$ cat src/rtl/mm21_led_pkg.sv
// Shared definitions for the LED-matrix pixel streamer.
//   CMD_RESET_FRAME_INDEX : command byte that opens every frame
//   PIXELS_PER_FRAME_DEF  : default frame length in pixel bytes
//   state_t               : framing FSM state encoding
//   tx_req_t              : byte request presented to the SPI master
package mm21_led_pkg;

  localparam logic [7:0] CMD_RESET_FRAME_INDEX = 8'h26;
  localparam int         PIXELS_PER_FRAME_DEF  = 64;

  typedef enum logic [1:0] {
    ST_IDLE = 2'd0,
    ST_CMD  = 2'd1,
    ST_PIX  = 2'd2
  } state_t;

  typedef struct packed {
    logic       valid;
    logic       clear_cs;
    logic [7:0] data;
  } tx_req_t;

endpackage

$ cat src/rtl/mm21_byte_fifo.sv
// Byte FIFO, power-of-two depth, first-word-fall-through head.
//   clock, reset_n : clock / async active-low reset (flushes contents)
//   push/push_data : write when not full
//   pop            : drop head when not empty
//   full/empty     : occupancy flags
//   level          : occupancy 0..DEPTH
//   head           : oldest entry (stale when empty)
module mm21_byte_fifo #(
  parameter  int DEPTH = 4,
  localparam int LW    = $clog2(DEPTH + 1),
  localparam int PW    = $clog2(DEPTH)
) (
  input  logic          clock,
  input  logic          reset_n,
  input  logic          push,
  input  logic [7:0]    push_data,
  input  logic          pop,
  output logic          full,
  output logic          empty,
  output logic [LW-1:0] level,
  output logic [7:0]    head
);

  logic [7:0]    mem [DEPTH];
  logic [PW-1:0] wr_ptr, rd_ptr;
  logic          do_push, do_pop;

  assign full    = (level == LW'(DEPTH));
  assign empty   = (level == '0);
  assign head    = mem[rd_ptr];
  // Push is gated on the registered full flag, so a pop in the same
  // cycle never lets a write through into a full FIFO.
  assign do_push = push && !full;
  assign do_pop  = pop && !empty;

  always_ff @(posedge clock or negedge reset_n) begin
    if (!reset_n) begin
      wr_ptr <= '0;
      rd_ptr <= '0;
      level  <= '0;
      for (int i = 0; i < DEPTH; i++) mem[i] <= '0;
    end else begin
      if (do_push) begin
        mem[wr_ptr] <= push_data;
        wr_ptr      <= wr_ptr + PW'(1);  // depth is a power of two: natural wrap
      end
      if (do_pop) rd_ptr <= rd_ptr + PW'(1);
      if (do_push && !do_pop)      level <= level + LW'(1);
      else if (do_pop && !do_push) level <= level - LW'(1);
    end
  end

endmodule

$ cat src/rtl/mm21_pixel_streamer.sv
// Frames buffered pixel bytes for the LED-matrix SPI master: each frame is
// CMD_BYTE followed by PIXELS_PER_FRAME pixels, CS released after the last.
//   clock, reset_n         : clock / async active-low reset
//   in_valid/in_ready/in_pixel : producer push interface
//   tx_valid/tx_ready/tx_byte/tx_clear_cs : SPI master byte handshake
//   fifo_level             : pixel FIFO occupancy
//   frame_count            : completed frames, mod 256
module mm21_pixel_streamer
  import mm21_led_pkg::*;
#(
  parameter  int         FIFO_DEPTH       = 4,
  parameter  int         PIXELS_PER_FRAME = PIXELS_PER_FRAME_DEF,
  parameter  logic [7:0] CMD_BYTE         = CMD_RESET_FRAME_INDEX,
  localparam int         LW               = $clog2(FIFO_DEPTH + 1)
) (
  input  logic          clock,
  input  logic          reset_n,
  input  logic          in_valid,
  output logic          in_ready,
  input  logic [7:0]    in_pixel,
  input  logic          tx_ready,
  output logic          tx_valid,
  output logic [7:0]    tx_byte,
  output logic          tx_clear_cs,
  output logic [LW-1:0] fifo_level,
  output logic [7:0]    frame_count
);

  localparam int            CW   = $clog2(PIXELS_PER_FRAME);
  localparam logic [CW-1:0] LAST = CW'(PIXELS_PER_FRAME - 1);

  state_t        state, state_nxt;
  tx_req_t       tx_req;
  logic [CW-1:0] pix_cnt;
  logic          fifo_full, fifo_empty, fifo_pop, last_pix;
  logic [7:0]    fifo_head;

  mm21_byte_fifo #(.DEPTH(FIFO_DEPTH)) u_fifo (
    .clock     (clock),
    .reset_n   (reset_n),
    .push      (in_valid),
    .push_data (in_pixel),
    .pop       (fifo_pop),
    .full      (fifo_full),
    .empty     (fifo_empty),
    .level     (fifo_level),
    .head      (fifo_head)
  );

  assign in_ready    = !fifo_full;
  assign last_pix    = (pix_cnt == LAST);
  assign tx_valid    = tx_req.valid;
  assign tx_byte     = tx_req.data;
  assign tx_clear_cs = tx_req.clear_cs;

  always_ff @(posedge clock or negedge reset_n) begin
    if (!reset_n) state <= ST_IDLE;
    else          state <= state_nxt;
  end

  // Outputs depend only on state and FIFO head, so they hold still while
  // the master stalls; an empty FIFO in PIX simply drops tx_valid (underrun)
  // without leaving the frame.
  always_comb begin
    state_nxt = state;
    tx_req    = '0;
    fifo_pop  = 1'b0;
    case (state)
      ST_IDLE: if (fifo_level != '0) state_nxt = ST_CMD;
      ST_CMD: begin
        tx_req.valid    = 1'b1;
        tx_req.clear_cs = 1'b1;
        tx_req.data     = CMD_BYTE;
        if (tx_ready) state_nxt = ST_PIX;
      end
      ST_PIX: begin
        tx_req.valid    = !fifo_empty;
        tx_req.clear_cs = last_pix;
        tx_req.data     = fifo_head;
        if (!fifo_empty && tx_ready) begin
          fifo_pop = 1'b1;
          if (last_pix) state_nxt = ST_IDLE;
        end
      end
      default: state_nxt = ST_IDLE;
    endcase
  end

  always_ff @(posedge clock or negedge reset_n) begin
    if (!reset_n) begin
      pix_cnt     <= '0;
      frame_count <= '0;
    end else if (state == ST_CMD && tx_ready) begin
      pix_cnt <= '0;
    end else if (fifo_pop) begin
      if (last_pix) begin
        pix_cnt     <= '0;
        frame_count <= frame_count + 8'd1;
      end else begin
        pix_cnt <= pix_cnt + CW'(1);
      end
    end
  end

endmodule
$ cat config.mk
export PLATFORM = ihp-sg13g2
export DESIGN_NAME = mm21_pixel_streamer
export DESIGN_NICKNAME = d
export VERILOG_FILES = /design/src/rtl/mm21_led_pkg.sv /design/src/rtl/mm21_byte_fifo.sv /design/src/rtl/mm21_pixel_streamer.sv
export SDC_FILE = /design/constraint.sdc
export NUM_CORES = 1
export LEC_CHECK = 0
export ABC_CLOCK_PERIOD_IN_PS = 1110
export BUFFER_PORTS_ARGS = -buffer_cell sg13g2_buf_2
export CAP_MARGIN = 20
export CORE_ASPECT_RATIO = 0.8
export CORE_MARGIN = 35
export CORE_UTILIZATION = 50
export DETAILED_ROUTE_END_ITERATION = 8
export GPL_TIMING_DRIVEN = 1
export PLACE_DENSITY_LB_ADDON = 0.25
export REMOVE_ABC_BUFFERS = 1
export SETUP_SLACK_MARGIN = 0.4
export SYNTH_ARGS = -nofsm -noshare
export SYNTH_HDL_FRONTEND = slang
export SYNTH_HIERARCHICAL = 1
export SYNTH_SLANG_ARGS = --single-unit
$ cat constraint.sdc
create_clock -name clock -period 1.11 [get_ports clock]
set_input_delay 0.111 -clock clock [delete_from_list [all_inputs] [get_ports clock]]
set_output_delay 0.111 -clock clock [all_outputs]
set_load 0.02 [all_outputs]
==> impl_metrics.py, run 1 <==
metrics = {
    "clocking": {
        "cts_made_buffers": 9,
        "hold_buffers": 0,
        "clock_sinks": 55,
        "htree_num_levels": 3,
        "clk_pin_slew_ns": 0.05,
        "root_buffer": "buf_4",
        "clock_path_buffers": 2,
        "cts_tree": "built",
        "clock_latency_ns": 0.24,
    },
    "drt": {
        "dr.pass1.iters": 4,
        "post_drt_wl_per_cell_um": 28.9,
        "avgViaCountPerCell": 5.91,
        "drt_iter0_drc": 140,
        "wirelength_um": 9170,
        "ant_nets": 0,
        "vias": 1873,
        "drc_errors": 0,
    },
    "critical_path": {
        "cp_slowest_cell": "dfrbpq_2",
        "cpLargestDelayFamily": "simple AND/OR/NAND/NOR gates",
        "crit_arrival_ns": 1.23,
        "required_ns": 1.24,
        "cp-end-kind": "flip-flop",
        "r2r_cells": 8,
        "crit_fanout": 3,
        "reg2reg_to": "frame_count[2]",
        "reg2reg_from": "u_fifo/level[1]",
        "ff2ff_setup_slack_ns": 0.006,
        "crit_top_cell": "buf_2",
        "cp-start-kind": "flip-flop",
        "path_class": "flip-flop to flip-flop",
        "critical_path.max_stage_delay_ns": 0.20,
        "critPathBufInv": 3,
        "cp_cell_sequence": "nor3_2 -> nand2b_2 -> buf_8 -> buf_2 -> nor4_2 -> buf_2 -> nand3_1 -> xnor2_1",
    },
    "timing": {
        "finalHoldViolations": 0,
        "drv_slew": 0,
        "fin_crit_sh_pct": 99.5,
        "tightest_slew_ns": 0.222,
        "max-slew-margin-rel_pct": 91.1,
        "period_minus_slack_ns": 1.10,
        "setup_violations": 0,
        "rsz0062_at_grt": "true",
        "drv_fanout": 0,
        "max_freq_mhz": 906,
        "fin_skew_ns": 0.00542,
    },
    "yosys": {
        "syn_avg_cell_area_um2": 22.8,
        "synth_area_mm2": 0.00480,
        "synth_seq_cells": 55,
        "synth_cell_types": 30,
        "syn-instance-count": 210,
        "yosys_warnings": 4,
        "ys_seq_area_share_pct": 56.2,
    },
    "placed_design": {
        "place_inst": 268,
        "place_hpwl_um": 6300,
        "gp_congestion": 0.489,
        "postPlaceCellArea_mm2": 0.00532,
        "numPortBuffers": 33,
    },
    "job": {
        "drv_cap": 0,
    },
    "pwr": {
        "clkPwrFrac_pct": 8.8,
        "p_leak_nw": 230,
        "p_int_mw": 6.10,
        "seqPwrFrac_pct": 50.9,
        "p_sw_mw": 1.87,
        "pwr-share-comb_pct": 40.3,
        "ir_drop_uv": 16900,
        "power_mw": 7.97,
        "switching_share_pct": 23.5,
        "powerDensity_mw_per_mm2": 1250,
    },
    "global_routing": {
        "grt_pass1_vias": 2001,
        "antenna_found_initial": 0,
        "grt_start_max_net_pins": 9,
        "track_usage_pct": 4.30,
        "grt_pass1_wl_um": 13600,
        "grt_overflow": 0,
    },
    "die": {
        "coreArea_mm2": 0.00910,
        "dieHeight_um": 158,
        "initial_utilization_pct": 52.7,
        "io-pin-count": 34,
        "die_area_mm2": 0.0283,
        "tap_cells": 0,
        "die_w_um": 180,
        "rows": 22,
    },
    "hold_path": {
        "hold_path_class": "input pin to flip-flop",
        "min_to": "u_fifo/mem[2]",
        "worstHoldStart": "in_pixel[2]",
        "worstHoldPathCells": 2,
    },
    "finish": {
        "fillers": 384,
        "final-instance-count-excl-fill": 317,
        "final_common_cell": "dfrbpq_1",
        "final_cell_mix": "dfrbpq_1, buf_1, mux2_1, buf_2, buf_8",
        "fin_nets": 330,
        "n_antenna_cell": 0,
        "stdcell_area_mm2": 0.00638,
        "fin_util_pct": 70.1,
        "layout-area-overhead-vs-synth_pct": 33.0,
        "multi_input_area_mm2": 0.00204,
        "regArea_mm2": 0.00272,
        "final_layout_size_suffix_gt1_share_pct": 37.9,
    },
    "run_status": {
        "status": "complete, no violations",
    },
}
-- worst max-delay path by stage --
stage | from | cells after the start | endpoint
after floorplan | u_fifo/level[0] | 7 | u_fifo/rd_ptr[1]
after global placement | u_fifo/level[0] | 7 | u_fifo/level[0]
after detailed placement | u_fifo/level[1] | 7 | u_fifo/level[1]
after CTS | u_fifo/rd_ptr[0] | 4 | tx_byte[5]
after global routing | state[1] | 5 | tx_byte[5]
final | u_fifo/level[1] | 8 | frame_count[2]
-- cells in the mapped netlist (all sizes together) --
master | n | area (µm²)
xor2 | 4 | 58.1
nor2 | 11 | 83.5
mux4 | 8 | 305
nor2b | 6 | 54.4
a21oi | 5 | 45.4
nand3 | 10 | 90.7
and4 | 1 | 14.5
nor3 | 7 | 78.0
and2 | 6 | 54.4
nor4 | 3 | 43.5
or2 | 1 | 10.9
dfrbpq | 55 | 2690
nand4 | 4 | 43.5
buf | 8 | 103
a21o | 5 | 63.5
and3 | 1 | 12.7
xnor2 | 13 | 189
inv | 7 | 43.5
o21ai | 6 | 54.4
nand2 | 9 | 72.6
mux2 | 34 | 617
nand2b | 6 | 65.3
-- worst register-to-register path, delay by kind of cell (launching register included) --
| family | cells | stage delay [ns] |
|---|---|---|
| xor gates and xnor gates | 1 | 0.11 |
| buffers and inverters | 3 | 0.28 |
| DFF | 1 | 0.20 |
| and+or+nand+nor | 4 | 0.42 |
-- logic make-up after synthesis --
logic type	after synthesis	synth area share, %
xor+xnor	17	5.14
mux	42	19.2
simple gates	65	13.0
flops	55	56.2
compound gates	16	3.40
buf+inv	15	3.06
-- per-layer routing --
metal	track usage (%)	routed length (µm)	share of wire (%)
Metal5	0	0	0
Metal3	7.23	4030	44
Metal2	10.3	5060	55
Metal4	0	78	0.85
-- layout make-up --
| type | instances | area share, % |
|---|---|---|
| flip-flops and latches | 55 | 42.7 |
| multi-input cells | 140 | 32.0 |
| repair buffers | 105 | 22.4 |
| clock buffers | 9 | 2.05 |
| inverters | 7 | 0.796 |
| clock inverters | 1 | 0.0853 |
-- registers in the layout (all words and copies together) (netlist names) --
signal	count
pix_cnt	6
frame_count	8
u_fifo/rd_ptr	2
u_fifo/level	3
u_fifo/wr_ptr	2
u_fifo/mem	32
state	2
-- repair_timing --
action                     in CTS  in global routing
setup endpoints to repair      74                 76
pin swaps                      27                 20
cloned                          0                  0
gates resized for setup        73                 20
setup buffers                  21                 18
-- power groups by stage --
stage	Clock (mW)	Combinational (mW)	Sequential (mW)
detailed placement	0	2.25	4.07
global route	0.774	3.41	4.11
floorplan	0	1.39	4.13
CTS	0.717	3.05	4.06
finish	0.702	3.22	4.06
global placement	0	2.22	4.06
-- stage by stage --
stage                     worst slack [ns]  hold slack [ns]  setup TNS (ns)
after CTS                         -0.00799           0.0783        -0.00799
after floorplan                     -0.212            0.208           -1.40
after global routing               -0.0433           0.0635          -0.478
after global placement              0.0487            0.275               0
after detailed placement           0.00912            0.278               0
final                              0.00584           0.0869               0
Note: power is estimated with default switching activity, not from simulation.
==> inputs of run 2 (changes only) <==
CELL_PAD_IN_SITES_DETAIL_PLACEMENT = 0   (was not set)
CELL_PAD_IN_SITES_GLOBAL_PLACEMENT = 1   (was not set)
CORE_UTILIZATION = 44   (was 50)
==> run 2 against run 1 <==
Effect of this change: non-clock buffer count is 3 lower; critical endpoint is now tx_byte[2]; critical path type is now flip-flop to output pin; critical path depth fell by 4; highest routed layer unchanged; sequential share of layout area fell by 0.91 points; setup slack improved by 0.011 ns; sequential cell count unchanged; clock power barely moved; clock-buffer cell count is the same; final cell count decreased by 0.95%; first-iteration DRC count decreased by 55%.
==> impl_metrics.py, run 2 (synthesized netlist as in run 1, its figures left out) <==
metrics = {
    "die": {
        "rows": 23,
        "io-pin-count": 34,
        "initial_utilization_pct": 47.3,
        "tap_cells": 0,
        "die_area_mm2": 0.0305,
        "coreArea_mm2": 0.0101,
        "dieHeight_um": 163,
        "die_w_um": 187,
    },
    "placed_design": {
        "gp_congestion": 0.500,
        "place_hpwl_um": 6170,
        "dpl_worst_slack_ns": 0.00259,
        "place_inst": 272,
        "postPlaceCellArea_mm2": 0.00537,
        "numPortBuffers": 33,
    },
    "clocking": {
        "cts_made_buffers": 9,
        "root_buffer": "buf_4",
        "htree_num_levels": 3,
        "cts_tree": "built",
        "hold_buffers": 0,
        "clock_sinks": 55,
        "clock_path_buffers": 2,
        "clock_latency_ns": 0.24,
        "clk_pin_slew_ns": 0.05,
    },
    "global_routing": {
        "grt_start_max_net_pins": 9,
        "track_usage_pct": 3.82,
        "grt_pass1_wl_um": 13100,
        "antenna_found_initial": 0,
        "grt_pass1_vias": 1990,
        "grt_overflow": 0,
    },
    "critical_path": {
        "critPathBufInv": 2,
        "crit_fanout": 7,
        "cpLargestDelayFamily": "multiplexers",
        "cp_cell_sequence": "buf_8 -> mux4_1 -> a21o_1 -> buf_8",
        "cp-start-kind": "flip-flop",
        "crit_top_cell": "buf_8",
        "critical_path.max_stage_delay_ns": 0.22,
        "cp_slowest_cell": "mux4_1",
        "required_ns": 1.00,
        "r2r_cells": 7,
        "crit_arrival_ns": 0.98,
        "path_depth": 4,
        "path_class": "flip-flop to output pin",
        "cp-end-kind": "output pin",
    },
    "timing": {
        "drv_fanout": 0,
        "finalHoldViolations": 0,
        "fin_skew_ns": 0.00596,
        "setup_violations": 0,
        "rsz0062_at_grt": "true",
        "fin_tns_setup_ns": 0,
        "drv_slew": 0,
        "fin_crit_sh_pct": 98.5,
        "fin_ws_ns": 0.0164,
        "max_freq_mhz": 914,
        "max-slew-margin-rel_pct": 92.5,
        "tightest_slew_ns": 0.189,
        "period_minus_slack_ns": 1.09,
    },
    "finish": {
        "layout-area-overhead-vs-synth_pct": 35.8,
        "n_antenna_cell": 0,
        "final_layout_size_suffix_gt1_share_pct": 39.2,
        "top_register": "u_fifo/mem",
        "reg.largest.list": "u_fifo/mem (32), frame_count (8), pix_cnt (6)",
        "fillers": 460,
        "final_common_cell": "dfrbpq_1",
        "final-instance-count-excl-fill": 314,
        "fin_nets": 327,
        "final_cell_mix": "dfrbpq_1, mux2_1, buf_1, buf_8, buf_2",
        "stdcell_area_mm2": 0.00652,
        "largest_reg_flops": 32,
        "fin_util_pct": 64.3,
    },
    "drt": {
        "ant_nets": 0,
        "drt_iter0_drc": 63,
        "vias": 1806,
        "drc_errors": 0,
        "dr.pass1.iters": 4,
        "wirelength_um": 8700,
        "post_drt_wl_per_cell_um": 27.7,
        "avgViaCountPerCell": 5.75,
    },
    "pwr": {
        "ir_drop_uv": 17100,
        "p_leak_nw": 290,
        "powerDensity_mw_per_mm2": 1260,
    },
    "run_status": {
        "status": "complete, no violations",
    },
    "hold_path": {
        "worstHoldPathCells": 2,
        "hold_path_class": "input pin to flip-flop",
    },
    "job": {
        "drv_cap": 0,
    },
}
run 2: cell types whose count changed in the layout (fill, tap and decap cells not counted), sizes merged:
| cell | change |
|---|---|
| buf | -3 |
run 2: layout make-up:
| class | count | area (µm²) | area share [%] |
|---|---|---|---|
| Inverter | 7 | 50.8 | 0.780 |
| Sequential cell | 55 | 2720 | 41.7 |
| Timing Repair Buffer | 102 | 1550 | 23.8 |
| Multi-Input combinational cell | 140 | 2060 | 31.6 |
| Clock buffer | 9 | 131 | 2.01 |
| Clock inverter | 1 | 5.44 | 0.0835 |
run 2: worst reg2reg max path, stage by stage, from the launching register on:
cell	delay, ns
dfrbpq_2	0.21
nor3_2	0.05
nand2b_2	0.12
buf_2	0.10
nor4_2	0.10
buf_4	0.14
nand4_1	0.11
xnor2_1	0.11
run 2: final timing paths:
kind                                  startpoint        endpoint  slack [ns]
worst max register to register   u_fifo/level[1]  frame_count[7]        0.05
worst min-delay path                 in_pixel[7]  u_fifo/mem[15]        0.09
max in group asynchronous                reset_n  u_fifo/mem[21]        0.66
min in group asynchronous                reset_n  frame_count[6]        0.12
worst max-delay path            u_fifo/rd_ptr[0]      tx_byte[2]        0.02
worst min register to register    frame_count[4]  frame_count[4]        0.30
run 2: timing repair:
action                                 CTS  global route
pin swaps                               18            11
gates resized for setup                 77            24
endpoints found under the hold margin    0             0
setup buffers                           24             8
setup endpoints to repair               73            75
run 2: stage by stage:
stage	power [mW]	hold WS (ns)
2_1_floorplan	5.52	0.208
3_3_place_gp	6.31	0.276
3_5_place_dp	6.33	0.277
4_1_cts	8.00	0.0728
5_1_grt	8.55	0.0628
6_report	8.20	0.0870
run 2: power breakdown:
part / total, mW / internal [mW] / switching, mW
logic: 3.43 / 2.25 / 1.18
clock network: 0.704 / 0.302 / 0.402
registers: 4.06 / 3.76 / 0.298
total: 8.20 / 6.32 / 1.88
run 2: layer usage:
metal	GRT usage [%]	wire, µm	vias to the layer above
Metal1	-	-	1000
Metal2	8.93	4720	797
Metal3	6.57	3920	9
Metal4	0	56	0
Metal5	0	0	-
==> inputs of run 3 (changes only) <==
CORE_UTILIZATION = 35   (was 44)
==> run 3 against run 2 <==
Effect of this change: sequential cell count stayed put; worst hold slack worse by 0.00071 ns; critical endpoint unchanged; first-iteration DRC count down 13%; critical path type unchanged.
==> impl_metrics.py, run 3 (synthesized netlist as in run 1, its figures left out) <==
metrics = {
    "run_status": {
        "status": "complete, no violations",
    },
    "timing": {
        "max-slew-margin-rel_pct": 90.7,
        "setup_violations": 0,
        "drv_slew": 0,
        "period_minus_slack_ns": 1.11,
        "tightest_slew_ns": 0.233,
        "fin_crit_sh_pct": 100,
        "holdWs_ns": 0.0863,
        "finalHoldViolations": 0,
        "drv_fanout": 0,
        "fin_tns_setup_ns": 0,
        "fin_skew_ns": 0.00300,
        "max_freq_mhz": 901,
        "rsz0062_at_grt": "true",
    },
    "global_routing": {
        "grt_start_max_net_pins": 9,
        "grt_pass1_vias": 1983,
        "grt_pass1_wl_um": 13600,
        "antenna_found_initial": 0,
        "track_usage_pct": 3.49,
        "grt_overflow": 0,
    },
    "die": {
        "die_w_um": 201,
        "io-pin-count": 34,
        "die_area_mm2": 0.0351,
        "dieHeight_um": 175,
        "rows": 26,
        "tap_cells": 0,
        "coreArea_mm2": 0.0128,
        "initial_utilization_pct": 37.4,
    },
    "pwr": {
        "ir_drop_uv": 9220,
        "p_leak_nw": 452,
        "power_mw": 8.08,
        "powerDensity_mw_per_mm2": 1240,
    },
    "critical_path": {
        "cp_slowest_cell": "dfrbpq_2",
        "crit_arrival_ns": 1.00,
        "critPathBufInv": 2,
        "cpLargestDelayFamily": "flip-flops",
        "critical_path.max_stage_delay_ns": 0.23,
        "r2r_cells": 9,
        "cp_cell_sequence": "buf_8 -> mux4_1 -> a21o_1 -> buf_2",
        "required_ns": 1.00,
        "cp-start-kind": "flip-flop",
        "path_class": "flip-flop to output pin",
        "path_depth": 4,
        "reg2reg_from": "u_fifo/level[2]",
        "cp-end-kind": "output pin",
        "crit_fanout": 6,
        "ff2ff_setup_slack_ns": 0.04,
        "reg2reg_to": "u_fifo/level[1]",
    },
    "drt": {
        "vias": 1870,
        "metal3_length_um": 4430,
        "metal2_length_um": 4690,
        "metal4_length_um": 8,
        "avgViaCountPerCell": 5.79,
        "dr.pass1.iters": 4,
        "post_drt_wl_per_cell_um": 28.3,
        "ant_nets": 0,
        "wirelength_um": 9130,
        "drt_iter0_drc": 55,
        "drc_errors": 0,
    },
    "clocking": {
        "cts_tree": "built",
        "clk_pin_slew_ns": 0.05,
        "cts_made_buffers": 9,
        "htree_num_levels": 3,
        "root_buffer": "buf_4",
        "clock_latency_ns": 0.23,
        "clock_path_buffers": 2,
        "clock_sinks": 55,
    },
    "finish": {
        "fin_util_pct": 50.6,
        "top_register": "u_fifo/mem",
        "final_common_cell": "buf_1",
        "fin_nets": 336,
        "reg.largest.list": "u_fifo/mem (32), frame_count (8), pix_cnt (6)",
        "largest_reg_flops": 32,
        "n_antenna_cell": 0,
        "layout-area-overhead-vs-synth_pct": 35.4,
        "final_layout_size_suffix_gt1_share_pct": 39.9,
        "final_cell_mix": "buf_1, dfrbpq_1, buf_2, mux2_1, buf_8",
    },
    "hold_path": {
        "worstHoldPathCells": 2,
        "min_to": "u_fifo/mem[20]",
        "hold_path_class": "input pin to flip-flop",
        "worstHoldStart": "in_pixel[4]",
    },
    "placed_design": {
        "place_hpwl_um": 6320,
        "numPortBuffers": 33,
        "gp_congestion": 0.492,
    },
    "job": {
        "drv_cap": 0,
    },
}
[run 3: cell types whose count changed in the layout (fill, tap and decap cells not counted), moves of 2 or more]
cell	change
buf_1	+7
nand2_2	+2
nor3_1	+2
nor3_2	-2
dfrbpq_2	+4
buf_2	+6
dfrbpq_1	-4
buf_8	-4
nand2_1	-2
[run 3: per-stage QoR]
step	cells	setup slack (ns)	area (µm²)
2_1_floorplan	202	-0.212	4690
3_3_place_gp	274	0.0636	5390
3_5_place_dp	274	0.0404	5390
4_1_cts	305	-0.0206	6210
5_1_grt	323	-0.0762	6490
6_report	323	0.000192	6490
[run 3: what timing repair did]
item / CTS / global route
endpoints found under the setup margin: 72 / 75
gates resized for setup: 68 / 27
cloned: 0 / 0
setup buffers: 21 / 18
hold buffers: 0 / 0
pin swaps: 28 / 26
[run 3: final cells by class]
| cell class | count | area (µm²) |
|---|---|---|
| multi-input cells | 140 | 2050 |
| clock inverters | 1 | 5.44 |
| inverters | 7 | 50.8 |
| fillers | 701 | 6340 |
| flip-flops and latches | 55 | 2730 |
| clock buffers | 9 | 131 |
| repair buffers | 111 | 1530 |
[run 3: how the worst max path moves through the flow]
stage                     start                to  slack (ns)
2_1_floorplan   u_fifo/level[0]  u_fifo/rd_ptr[1]       -0.21
3_3_place_gp    u_fifo/level[1]   u_fifo/level[0]        0.06
3_5_place_dp    u_fifo/level[2]   u_fifo/level[0]        0.04
4_1_cts        u_fifo/rd_ptr[0]        tx_byte[2]       -0.02
5_1_grt                state[0]        tx_byte[5]       -0.08
6_report       u_fifo/rd_ptr[0]        tx_byte[2]      0.0002
[run 3: routing by layer]
metal / track usage (%) / part of all wire, %
Metal5: 0 / 0
Metal4: 0 / 0.088
Metal3: 6.42 / 49
Metal2: 7.61 / 51
[run 3: report_power, final]
group	switching [mW]	internal [mW]
Combinational	1.15	2.14
Clock	0.403	0.302
Sequential	0.315	3.77
Total	1.87	6.21
